<file path="src/rtl/ebus_dev_responder.sv">
// EBUS device responder: decodes controller select/function, runs the
// demand/transfer handshake, and models a simple device with a data register,
// busy/done status and a PI request level.
module ebus_dev_responder #(
  parameter logic [0:6]  DEV_CS      = 7'o10,
  parameter int unsigned ACK_DELAY   = 2,
  parameter int unsigned BUSY_CYCLES = 16,
  parameter logic [0:17] IVEC        = 18'o000040
) (
  input  logic        clk,
  input  logic        rst_n,
  input  logic [0:6]  ebus_cs,
  input  logic [0:2]  ebus_func,
  input  logic        ebus_demand,
  input  logic [0:35] ebus_data_in,
  output logic        ebus_xfer,
  output logic        ebus_drive,
  output logic [0:35] ebus_data_out,
  output logic [0:7]  ebus_pi
);

  localparam int unsigned DLY_W  = 4;
  localparam int unsigned BCNT_W = 16;
  localparam int unsigned DATA_W = 36;
  localparam int unsigned PI_W   = 8;
  localparam int unsigned LVL_W  = 3;

  localparam logic [0:2] F_CONO  = 3'b000;
  localparam logic [0:2] F_CONI  = 3'b001;
  localparam logic [0:2] F_DATAO = 3'b010;
  localparam logic [0:2] F_DATAI = 3'b011;
  localparam logic [0:2] F_PISV  = 3'b100;

  typedef enum logic [1:0] {IDLE, WAIT, XFER} state_t;

  state_t              state_q, state_d;
  logic [0:2]          func_q, func_d;
  logic [DLY_W-1:0]    dly_q, dly_d;
  logic [0:DATA_W-1]   data_q, data_d;
  logic [LVL_W-1:0]    level_q, level_d;
  logic                busy_q, busy_d;
  logic                done_q, done_d;
  logic [BCNT_W-1:0]   bcnt_q, bcnt_d;
  logic                xfer_q, xfer_d;
  logic                drive_q, drive_d;
  logic [0:DATA_W-1]   dout_q, dout_d;
  logic [0:PI_W-1]     pi_q, pi_d;

  logic                capture;
  logic                pi_ok;
  logic                func_ok;
  logic                is_read;
  logic                start;
  logic                clr_done;
  logic                complete;
  logic [0:DATA_W-1]   read_word;

  assign pi_ok   = done_q && (level_q != '0);
  assign func_ok = (ebus_func == F_CONO) || (ebus_func == F_CONI) ||
                   (ebus_func == F_DATAO) || (ebus_func == F_DATAI) ||
                   ((ebus_func == F_PISV) && pi_ok);
  assign is_read = (func_q == F_CONI) || (func_q == F_DATAI) || (func_q == F_PISV);

  // Handshake FSM next state; capture marks the edge that enters XFER.
  always_comb begin
    state_d = state_q;
    func_d  = func_q;
    dly_d   = dly_q;
    capture = 1'b0;
    case (state_q)
      IDLE: begin
        if (ebus_demand && (ebus_cs == DEV_CS) && func_ok) begin
          state_d = WAIT;
          func_d  = ebus_func;
          dly_d   = DLY_W'(ACK_DELAY);
        end
      end
      WAIT: begin
        if (!ebus_demand) begin
          state_d = IDLE;
        end else if (dly_q == '0) begin
          state_d = XFER;
          capture = 1'b1;
        end else begin
          dly_d = dly_q - DLY_W'(1);
        end
      end
      XFER: begin
        if (!ebus_demand) state_d = IDLE;
      end
      default: state_d = IDLE;
    endcase
  end

  // Device datapath: write effects, busy timer, PI line and read mux.
  always_comb begin
    start     = capture && ((func_q == F_DATAO) || ((func_q == F_CONO) && ebus_data_in[31]));
    clr_done  = capture && (func_q == F_CONO) && ebus_data_in[30];
    complete  = busy_q && (bcnt_q == BCNT_W'(1));

    data_d  = data_q;
    level_d = level_q;
    if (capture && (func_q == F_DATAO)) data_d = ebus_data_in;
    if (capture && (func_q == F_CONO)) begin
      if (ebus_data_in[29]) data_d = '0;
      level_d = ebus_data_in[33:35];
    end

    busy_d = busy_q;
    done_d = done_q;
    bcnt_d = bcnt_q;
    if (start) begin
      busy_d = 1'b1;
      done_d = 1'b0;
      bcnt_d = BCNT_W'(BUSY_CYCLES);
    end else begin
      if (busy_q) bcnt_d = bcnt_q - BCNT_W'(1);
      if (complete) begin
        busy_d = 1'b0;
        done_d = 1'b1;
      end else if (clr_done) begin
        done_d = 1'b0;
      end
    end

    pi_d = '0;
    if (pi_ok) pi_d[level_q] = 1'b1;

    read_word = '0;
    case (func_q)
      F_CONI: begin
        read_word[30]    = done_q;
        read_word[31]    = busy_q;
        read_word[32]    = |pi_q;
        read_word[33:35] = level_q;
      end
      F_DATAI: read_word = data_q;
      default: read_word = {18'b0, IVEC};
    endcase

    xfer_d  = (state_q == XFER) && ebus_demand;
    drive_d = xfer_d && is_read;
    dout_d  = drive_d ? read_word : '0;
  end

  // All state and registered outputs.
  always_ff @(posedge clk or negedge rst_n) begin
    if (!rst_n) begin
      state_q <= IDLE;
      func_q  <= '0;
      dly_q   <= '0;
      data_q  <= '0;
      level_q <= '0;
      busy_q  <= 1'b0;
      done_q  <= 1'b0;
      bcnt_q  <= '0;
      xfer_q  <= 1'b0;
      drive_q <= 1'b0;
      dout_q  <= '0;
      pi_q    <= '0;
    end else begin
      state_q <= state_d;
      func_q  <= func_d;
      dly_q   <= dly_d;
      data_q  <= data_d;
      level_q <= level_d;
      busy_q  <= busy_d;
      done_q  <= done_d;
      bcnt_q  <= bcnt_d;
      xfer_q  <= xfer_d;
      drive_q <= drive_d;
      dout_q  <= dout_d;
      pi_q    <= pi_d;
    end
  end

  assign ebus_xfer     = xfer_q;
  assign ebus_drive    = drive_q;
  assign ebus_data_out = dout_q;
  assign ebus_pi       = pi_q;

endmodule

</file>
<file path="config.mk">
export PLATFORM = asap7
export DESIGN_NAME = ebus_dev_responder
export DESIGN_NICKNAME = d
export VERILOG_FILES = /design/src/rtl/ebus_dev_responder.sv
export SDC_FILE = /design/constraint.sdc
export NUM_CORES = 1
export LEC_CHECK = 0
export BUFFER_PORTS_ARGS = -buffer_cell BUFx2_ASAP7_75t_R
export CORE_MARGIN = 1
export CORE_UTILIZATION = 45
export CORNER = TC
export CTS_CLUSTER_DIAMETER = 25
export DETAILED_ROUTE_END_ITERATION = 10
export GPL_TIMING_DRIVEN = 1
export PLACE_DENSITY = 0.69
export SLEW_MARGIN = 20
export SYNTH_ARGS = -nofsm -noshare
export SYNTH_HDL_FRONTEND = slang
export SYNTH_SLANG_ARGS = --single-unit
</file>
<file path="constraint.sdc">
# times in ps, capacitances in fF
create_clock -name clk -period 790 [get_ports clk]
set_input_delay 79 -clock clk [delete_from_list [all_inputs] [get_ports clk]]
set_output_delay 79 -clock clk [all_outputs]
set_load 1 [all_outputs]
</file>
---- Word level (Yosys, flattened, before mapping) ----
Cells that the tools add are included.
word-level totals
  register bits ........................... 112
  bits of input ports ..................... 49
  output and inout bits ................... 46
  word-level logic and storage cells ...... 95
operators by class
  $add $sub $neg .......................... 2
  order comparisons ....................... 2
  eq/ne operators ......................... 17
  multiplexer cells ....................... 28
  bitwise logic cells ..................... 1
  reduce and logical (&&, ||, !) cells .... 33
operators with widths
  cell                                                                     number
  36-bit 2-to-1 mux                                                        4
  16-bit 2-to-1 mux                                                        2
  30-bit 2-to-1 mux                                                        1
  16-bit by 1-bit equality test with 1-bit output (second input constant)  1
  16-bit by 1-bit subtractor with 16-bit output (second input constant)    1
  1-bit logical AND                                                        13
  3-bit by 2-bit equality test with 1-bit output (second input constant)   4
  4-bit 2-to-1 mux                                                         3
  6-bit one-hot mux with 2 select lines                                    1
  1-bit 2-to-1 mux                                                         9
  2-bit 2-to-1 mux                                                         4
  8-bit 2-to-1 mux                                                         1
  2-bit != test (second input constant)                                    4
  4-bit one-hot mux with 2 select lines                                    1
  8-bit OR reduction                                                       1
  7-bit by 4-bit equality test with 1-bit output (second input constant)   1
  1-bit logical OR                                                         7
  3-bit by 1-bit equality test with 1-bit output (second input constant)   2
  3-bit equality test (second input constant)                              2
  3-bit logical NOT                                                        2
  2-bit one-hot mux with 3 select lines                                    1
  2-bit nonzero test                                                       3
  3-bit nonzero test                                                       2
  4-bit greater-or-equal comparator (second input constant)                1
  other kinds (12)                                                         12

---- Longest topological paths before layout ----
Gate-level depths: netlist of the first run.
  depth after elaboration ................. 9
  mapped depth ............................ 7
  mapped depth without buffers ............ 5

---- Worst setup path after synthesis of the first run ----
No wires, ideal clock.
  kind .................................... reg-to-reg
  start ................................... register dly_q[0]
  end ..................................... register bcnt_q[4]
  setup time .............................. 23.4 ps
  arrival time ............................ 254.3 ps
  required time ........................... 766.6 ps
  path slack .............................. 512.4 ps
  stages on the path, launching flop included .. 7
  cell sequence ........................... DFFASRHQNx1 > AND4x2 > AND5x2 > AND2x2 > OAI21x1 > BUFx3 > NAND2x1
on the way
  cells in the longest elaborated chain, start to end .. 6
  elaborated cells between the ends (all ways) .. 7
  classes of those cells .................. mux (4); reduce/logical (3)
RTL lines
  item                                                            line  source
  start: declaration                                              38    logic [DLY_W-1:0] dly_q, dly_d;
  start signal: assignment                                        164   dly_q <= dly_d;
  4-bit logical NOT *                                             81    end else if (dly_q == '0) begin
  1-bit 2-to-1 mux *                                              81
  1-bit 2-to-1 mux *                                              79    if (!ebus_demand) begin
  1-bit 2-to-1 mux *                                              70    case (state_q)
  1-bit logical AND *                                             97    start = capture && ((func_q == F_DATAO) || ((func_q == F_CONO) && ebus_data_in[31]));
  16-bit 2-to-1 mux / 2-bit nonzero test (equally long branches)  n/a
  end signal: assignment                                          169   bcnt_q <= bcnt_d;
  end: declaration                                                43    logic [BCNT_W-1:0] bcnt_q, bcnt_d;
Every way passes the cells marked *; elsewhere a longest branch is shown, timed or not.
A chain may end at the register's enable or synchronous reset.

---- Final worst setup path of the first run ----
  start ................................... register func_q[1] in the netlist's numbering
  end ..................................... register data_q[5] in the netlist's numbering
on the way
  cells in the longest elaborated chain, start to end .. 5
  elaborated cells between the ends (all ways) .. 7
  classes of those cells .................. eq/ne (1); mux (3); reduce/logical (3)
RTL lines
  item                                            line  source
  start: declaration                              37    logic [0:2] func_q, func_d;
  start signal: assignment                        163   func_q <= func_d;
  3-bit by 2-bit equality test with 1-bit output  103   if (capture && (func_q == F_DATAO)) data_d = ebus_data_in;
  1-bit logical AND                               103
  36-bit 2-to-1 mux                               103
  36-bit 2-to-1 mux                               105   if (ebus_data_in[29]) data_d = '0;
  36-bit 2-to-1 mux *                             104   if (capture && (func_q == F_CONO)) begin
  named net data_d (one bit)                      39    logic [0:DATA_W-1] data_q, data_d;
  end signal: assignment                          165   data_q <= data_d;
  end: declaration                                39
The timed path passes the listed nets; every way through them passes the cells marked *.

==> flow_summary.toml, run 1 <==
[setup_path]
cp_max_fo = 70
r2r-start = "func_q[1]"
critical_path_required_ps = 838
startpoint = "func_q[1]"
cp-start-kind = "register"
crit_arrival_ps = 424
worstSetupEndpoint = "data_q[5]"
r2r.worst_path.cells = 6
ff2ff_setup_slack_ps = 414
critPathKind = "register to register"
r2r_end = "data_q[5]"
end_kind = "register"

[power_and_ir_drop]
sw_frac_of_total_pct = 31.8
power_frac_comb_pct = 7.3
leakage_nw = 63.4
power.total_mw = 0.215
p_sw_mw = 0.0685
p_seq_share_pct = 52.1
p_int_mw = 0.146
max-vdd-ir-drop_mv = 0.943
p_clk_share_pct = 40.5
power_density_mw_per_mm2 = 2530

[synthesis]
synthCells = 428
synth.distinct_cells = 31
async_flop_share_pct = 100
ys.flop_type = "DFFASRHQNx1"
synth.avg_cell_area_um2 = 0.164
syn-cell-area_um2 = 70.3
yosysWarningCount = 1
yosysSeqAreaShare_pct = 59.9
ys_ff_latch = 111

[timing]
slew_violations = 0
fmax_mhz = 2660
worst_pin_slew_ps = 217
final-hold-violation-count = 0
grt_setup_unrepaired = "false"
maxSlewHeadroom_pct = 32.1
finalSetupViolCount = 0
fin_crit_sh_pct = 47.6
setup_tns_ps = 0
final.min_clock_period_ps = 376
skew_ps = 4.94

[clock_tree]
numCtsBuffers = 9
cts_max_level = 3
cts_root_buffer = "BUFx4"
clk_pin_slew_ps = 32
cts.sinks = 111
cts_tree = "done"
clock_latency_ps = 67
cts.hold.buffers_added = 0
clk_path_buf_depth = 2
postCtsResizedCells = 0
post-cts-setup-buffers = 0

[global_routing]
grt_overflow = 0
grt_pass1_vias = 4275
grt_max_degree = 72
grt_pass1_wl_um = 2000
grt_usage_pct = 7.35

[layout]
multiInputGateArea_um2 = 23.3
fin_cells = 720
diodes = 0
area_growth_pct = 20.6
seq_area_um2 = 42.1
layout_common_cells = "DFFASRHQNx1, TIEHIx1, BUFx2"
fin_nets = 674
drive_gt1_share_pct = 32.1
fillers = 774

[floorplan]
io_pins = 95
core-area_um2 = 151
die_w_um = 14.5
start_util_pct = 46.6
rows = 45
die_area_um2 = 210
die-height_um = 14.5

[detailed_routing]
post_drt_wl_per_cell_um = 1.71
num_vias = 4446
drt_iter0_drc = 113
antenna_left = 0
finalWirelength_um = 1230
route.detailed.drc = 0
dr.pass1.iters = 3
via_per_inst = 6.18

[placed_design]
dp.cells = 704
hpwl_um = 888
port_buffers = 93
place_congestion = 0.523

[hold_path]
hold_path.class = "primary input to async pin"

[status]
status = "finished, final reports clean"

[run]
maxCapViolCount = 0
synth_stat cells, types with 2 or more instances:
master       number  area, µm²
OAI21x1           3      0.350
XNOR2x2           5      0.802
NOR2x1           36       3.15
OA21x2           20       2.04
INVx1            67       2.93
AOI21x1           7      0.816
OA211x2          41       4.78
NAND2x1          49       4.29
AND3x1           21       1.84
AND5x1            4      0.467
OR3x1             3      0.262
BUFx2            11      0.802
AND4x2            4      0.467
AO21x1            3      0.262
OR4x1             5      0.510
DFFASRHQNx1     111       42.1
AND4x1            5      0.510
BUFx6f            5      0.729
AND5x2            2      0.583
BUFx3             4      0.350
AND2x2           12       1.05
cell families after synthesis:
group | synth area share, %
xor gates and xnor gates | 1.37
and+or+nand+nor | 19.6
other | 0.124
DFF | 59.9
AOI/OAI and AO/OA | 12.1
buffers and inverters | 6.93
flip-flops by register name, summed over array words and instances, names as in the netlist:
register       flops
ebus_drive         1
ebus_data_out     36
done_q             1
bcnt_q            16
ebus_xfer          1
func_q             3
data_q            36
dly_q              4
busy_q             1
ebus_pi            7
state_q            2
level_q            3
critical path, stage by stage, from the launching register on:
cell and delay, ps:
DFFASRHQNx1 103, INVx2 45, AND3x1 42, NAND2x1 11
BUFx3 75, NAND2x1 32, OA211x2 30
layout make-up:
class	count	area share, %
well taps	90	3.09
flip-flops and latches	111	49.6
multi-input cells	227	27.4
repair buffers	96	8.32
tie cells	112	5.78
clock buffers	11	1.41
inverters	68	3.52
clock inverters	5	0.825
metal layers:
| layer | track usage (%) | part of all wire, % | routed length [µm] |
|---|---|---|---|
| M7 | 0 | 0 | 0 |
| M6 | 0 | 0 | 0 |
| M5 | 3.06 | 5.1 | 63 |
| M4 | 2.23 | 9.9 | 122 |
| M3 | 14.7 | 50 | 616 |
| M2 | 16.2 | 35 | 429 |
per-stage QoR:
step | setup WS [ps] | util, % | area, µm² | hold slack [ps]
floorplan | 512 | - | 75.1 | 57.8
global placement | 431 | 54.9 | 82.9 | 60.2
detailed placement | 422 | 54.9 | 82.9 | 61.0
CTS | 418 | 56.2 | 84.8 | 25.4
global route | 395 | 56.2 | 84.8 | 23.2
finish | 414 | 56.2 | 84.8 | 23.5
worst min path at each step:
stage | cells past startpoint | endpoint | slack [ps]
finish | 1 | data_q[6] | 23
global placement | 1 | busy_q | 60
CTS | 1 | data_q[2] | 25
global route | 1 | data_q[2] | 23
detailed placement | 1 | ebus_data_out[10] | 61
floorplan | 0 | bcnt_q[0] | 58
power by group through the flow:
stage	Sequential (mW)	Clock (mW)	Combinational [mW]
finish	0.112	0.0872	0.0157
CTS	0.112	0.0877	0.0156
global placement	0.116	0	0.0154
global route	0.112	0.0925	0.0169
detailed placement	0.116	0	0.0156
floorplan	0.115	0	0.00818
(Power assumes the default switching activity.)
==> inputs of run 2 (changes only) <==
==> constraint.sdc (replaced) <==
# times in ps, capacitances in fF
create_clock -name clk -period 370 [get_ports clk]
set_input_delay 37 -clock clk [delete_from_list [all_inputs] [get_ports clk]]
set_output_delay 37 -clock clk [all_outputs]
set_load 1 [all_outputs]
==> flow_summary.toml, run 2 (same netlist as run 1, synthesis figures left out) <==
[status]
status = "finished, final reports clean"

[placed_design]
place_congestion = 0.529
hpwl_um = 855
port_buffers = 93
place_area_um2 = 83.2
dp.cells = 706

[setup_path]
end_kind = "register"
crit_arrival_ps = 374
ff2ff_setup_slack_ps = 46
cp-start-kind = "register"
r2r_end = "data_q[9]"
critPathKind = "register to register"
cp_max_fo = 70
r2r-start = "dly_q[0]"
r2r.worst_path.cells = 6
critical_path_required_ps = 419

[power_and_ir_drop]
power_density_mw_per_mm2 = 5240
p_sw_mw = 0.137
p_seq_share_pct = 51.4
sw_frac_of_total_pct = 29.6
p_int_mw = 0.327
leakage_nw = 68.1
max-vdd-ir-drop_mv = 1.63
power_frac_comb_pct = 9.6
p_clk_share_pct = 39.0

[global_routing]
grt_pass1_wl_um = 2040
grt_overflow = 0
grt_max_degree = 112
grt_usage_pct = 7.45
grt_pass1_vias = 4351

[detailed_routing]
dr.pass1.iters = 4
route.detailed.drc = 0
drt_iter0_drc = 120
finalWirelength_um = 1260
via_per_inst = 6.07
antenna_left = 0
post_drt_wl_per_cell_um = 1.65
num_vias = 4626

[clock_tree]
clk_path_buf_depth = 2
postCtsResizedCells = 0
clock_latency_ps = 67
numCtsBuffers = 9
cts.hold.buffers_added = 38
cts_max_level = 3
post-cts-setup-buffers = 0
clk_pin_slew_ps = 30
cts.sinks = 111
cts_tree = "done"
cts_root_buffer = "BUFx4"

[floorplan]
die_w_um = 14.5
io_pins = 95
die-height_um = 14.5
start_util_pct = 46.6
die_area_um2 = 210
rows = 45
core-area_um2 = 151

[layout]
fin_cells = 762
fin_nets = 718
diodes = 0
area_growth_pct = 26.0
drive_gt1_share_pct = 36.3
fin_area_um2 = 88.6
final_common_cell = "BUFx2"
fin_util_pct = 58.7
layout_common_cells = "BUFx2, DFFASRHQNx1, TIEHIx1"

[timing]
grt_setup_unrepaired = "false"
skew_ps = 4.85
fin_crit_sh_pct = 87.7
whs_ps = 7.67
maxSlewHeadroom_pct = 55.3
fmax_mhz = 3080
setup_tns_ps = 0
slew_violations = 0
final.min_clock_period_ps = 324
final-hold-violation-count = 0
finalSetupViolCount = 0
worst_pin_slew_ps = 143

[run]
maxCapViolCount = 0

[hold_path]
hold_path.class = "primary input to async pin"
[run 2: changes by cell type in the layout (fill, tap and decap cells not counted), sizes merged]
cell | before | now
CKINVDC | 1 | 0
INV | 72 | 70
BUF | 107 | 152
[run 2: worst max-delay path by stage]
stage / start / endpoint / slack [ps]
floorplan: dly_q[0] / bcnt_q[4] / 92
global placement: dly_q[0] / data_q[14] / 72
finish: dly_q[0] / data_q[9] / 46
CTS: dly_q[0] / data_q[18] / 60
global route: dly_q[0] / data_q[18] / 45
detailed placement: dly_q[0] / data_q[18] / 64
[run 2: area by class of cell]
class	instances	area [µm²]
clock buffers	12	1.40
clock inverters	2	0.175
fillers	771	62.3
inverters	68	2.99
multi-input cells	227	23.3
flip-flops and latches	111	42.1
well taps	90	2.62
tie cells	112	4.90
repair buffers	140	11.1
[run 2: power by group through the flow]
| stage | combinational [mW] | sequential (mW) | clock, mW |
|---|---|---|---|
| floorplan | 0.0174 | 0.246 | 0 |
| global placement | 0.0338 | 0.247 | 0 |
| detailed placement | 0.0341 | 0.247 | 0 |
| CTS | 0.0410 | 0.239 | 0.184 |
| global route | 0.0476 | 0.239 | 0.194 |
| finish | 0.0447 | 0.239 | 0.181 |
[run 2: per-layer routing]
| layer | global-route usage (%) | wire (µm) | part of all wire [%] | vias up |
|---|---|---|---|---|
| M1 | - | - | - | 1756 |
| M3 | 14.4 | 619 | 49 | 239 |
| M4 | 2.13 | 107 | 8.5 | 69 |
| M6 | 0 | 0 | 0 | 0 |
| M7 | 0 | 0 | 0 | - |
| M2 | 16.7 | 459 | 36 | 2562 |
| M5 | 3.52 | 71 | 5.6 | 0 |
[run 2: through the flow]
step,worst slack (ps),power (mW)
after floorplan,92.4,0.264
after global placement,72.3,0.281
after detailed placement,64.2,0.281
after CTS,59.9,0.464
after global routing,44.9,0.481
final,45.5,0.465
[run 2: worst max-delay path, stage by stage (launching register included)]
cell and delay (ps):
DFFASRHQNx1 77, AND4x2 47, AND4x2 45, NAND2x1 13, BUFx6f 36, NAND2x1 28
OA211x2 30
==> inputs of run 3 (changes only) <==
--- a/config.mk
+++ b/config.mk
@@ -9,6 +9,7 @@
 export CORE_MARGIN = 1
 export CORE_UTILIZATION = 45
 export CORNER = TC
+export CTS_BUF_LIST = BUFx2_ASAP7_75t_R
 export CTS_CLUSTER_DIAMETER = 25
 export DETAILED_ROUTE_END_ITERATION = 10
 export GPL_TIMING_DRIVEN = 1
==> flow_summary.toml, run 3 (same netlist as run 1, synthesis figures left out) <==
[layout]
fin_area_um2 = 90.9
diodes = 0
fin_nets = 758
final_common_cell = "BUFx2"
layout_common_cells = "BUFx2, DFFASRHQNx1, TIEHIx1"
area_growth_pct = 29.3
fin_util_pct = 60.3
fin_cells = 802
drive_gt1_share_pct = 39.9

[floorplan]
die_w_um = 14.5
core-area_um2 = 151
die-height_um = 14.5
start_util_pct = 46.6
die_area_um2 = 210
rows = 45
io_pins = 95

[timing]
maxSlewHeadroom_pct = 57.7
setup_tns_ps = 0
grt_setup_unrepaired = "false"
fin_crit_sh_pct = 86.4
final.min_clock_period_ps = 320
finalSetupViolCount = 0
whs_ps = 10.8
setup_ws_ps = 50.2
worst_pin_slew_ps = 135
slew_violations = 0
skew_ps = 8.12
fmax_mhz = 3130
final-hold-violation-count = 0

[global_routing]
grt_overflow = 0
grt_usage_pct = 7.51
grt_pass1_wl_um = 2060
grt_pass1_vias = 4381
grt_max_degree = 112

[placed_design]
preCtsSetupSlack_ps = 64.2
port_buffers = 93
place_area_um2 = 83.2
place_congestion = 0.529
dp.cells = 706
hpwl_um = 855

[setup_path]
cp_max_fo = 70
critPathKind = "register to register"
r2r.worst_path.cells = 6
ff2ff_setup_slack_ps = 50
crit_arrival_ps = 373
r2r-start = "dly_q[0]"
r2r_end = "data_q[18]"
end_kind = "register"
cp-start-kind = "register"
critical_path_required_ps = 423

[clock_tree]
cts_tree = "done"
cts_root_buffer = "BUFx2"
cts.sinks = 111
clock_latency_ps = 71
cts_max_level = 3
numCtsBuffers = 9
clk_path_buf_depth = 2
clk_pin_slew_ps = 46

[run]
maxCapViolCount = 0

[detailed_routing]
via_per_inst = 6.01
antenna_left = 0
dr.pass1.iters = 4
post_drt_wl_per_cell_um = 1.66
route.detailed.drc = 0
drt_iter0_drc = 125
num_vias = 4820
finalWirelength_um = 1330

[hold_path]
hold_path.class = "primary input to register"
hold_end = "data_q[34]"
hold_start = "ebus_data_in[34]"
hold_depth = 3

[status]
status = "finished, final reports clean"

[power_and_ir_drop]
sw_frac_of_total_pct = 32.4
power.total_mw = 0.430
p_sw_mw = 0.139
leakage_nw = 69.9
power_density_mw_per_mm2 = 4730
p_seq_share_pct = 55.3
max-vdd-ir-drop_mv = 1.49
power_frac_comb_pct = 12.1
p_clk_share_pct = 32.6
p_int_mw = 0.291
==> run 3: cell count changes in the layout (fill, tap and decap cells not counted) <==
cell,delta
BUFx10,-2
BUFx2,+49
BUFx4,-9
INVx2,+2
==> run 3: critical path, cell delays in order (launching register included) <==
cell and delay, ps:
DFFASRHQNx1 81, AND4x2 47, AND4x2 45, NAND2x1 13, BUFx6f 40, NAND2x1 27, OA211x2 30
==> run 3: layout make-up <==
class / instances / area, µm²
tie: 112 / 4.90
inverter: 68 / 2.99
clock buffer: 10 / 0.729
sequential: 111 / 42.1
fill: 769 / 60.0
clock inverter: 4 / 0.292
multi-input combinational: 227 / 23.3
tap: 90 / 2.62
timing repair buffer: 180 / 14.1
==> run 3: routing by layer <==
layer / GRT usage [%] / vias to the layer above / wire, µm
M3: 14.6 / 267 / 673
M2: 16.8 / 2649 / 468
M4: 2.13 / 68 / 113
M5: 3.60 / 0 / 72
M1: - / 1836 / -
M6: 0 / 0 / 0
M7: 0 / - / 0
==> run 3: power groups by stage <==
stage          Clock, mW  Combinational [mW]  Sequential (mW)
6_report           0.140              0.0522            0.238
5_1_grt            0.154              0.0552            0.238
4_1_cts            0.143              0.0422            0.238
3_5_place_dp           0              0.0341            0.247
3_3_place_gp           0              0.0338            0.247
2_1_floorplan          0              0.0174            0.246
==> run 3: worst max-delay path by stage <==
stage,startpoint,to,depth (start not counted)
floorplan,dly_q[0],bcnt_q[4],6
detailed placement,dly_q[0],data_q[18],6
global placement,dly_q[0],data_q[14],6
global route,dly_q[0],data_q[18],6
CTS,dly_q[0],data_q[18],6
finish,dly_q[0],data_q[18],6
==> run 3: timing repair <==
item / CTS / global route
resized for setup: 0 / 0
setup buffers: 0 / 0
hold buffers: 45 / 35
hold endpoints to repair: 47 / 47
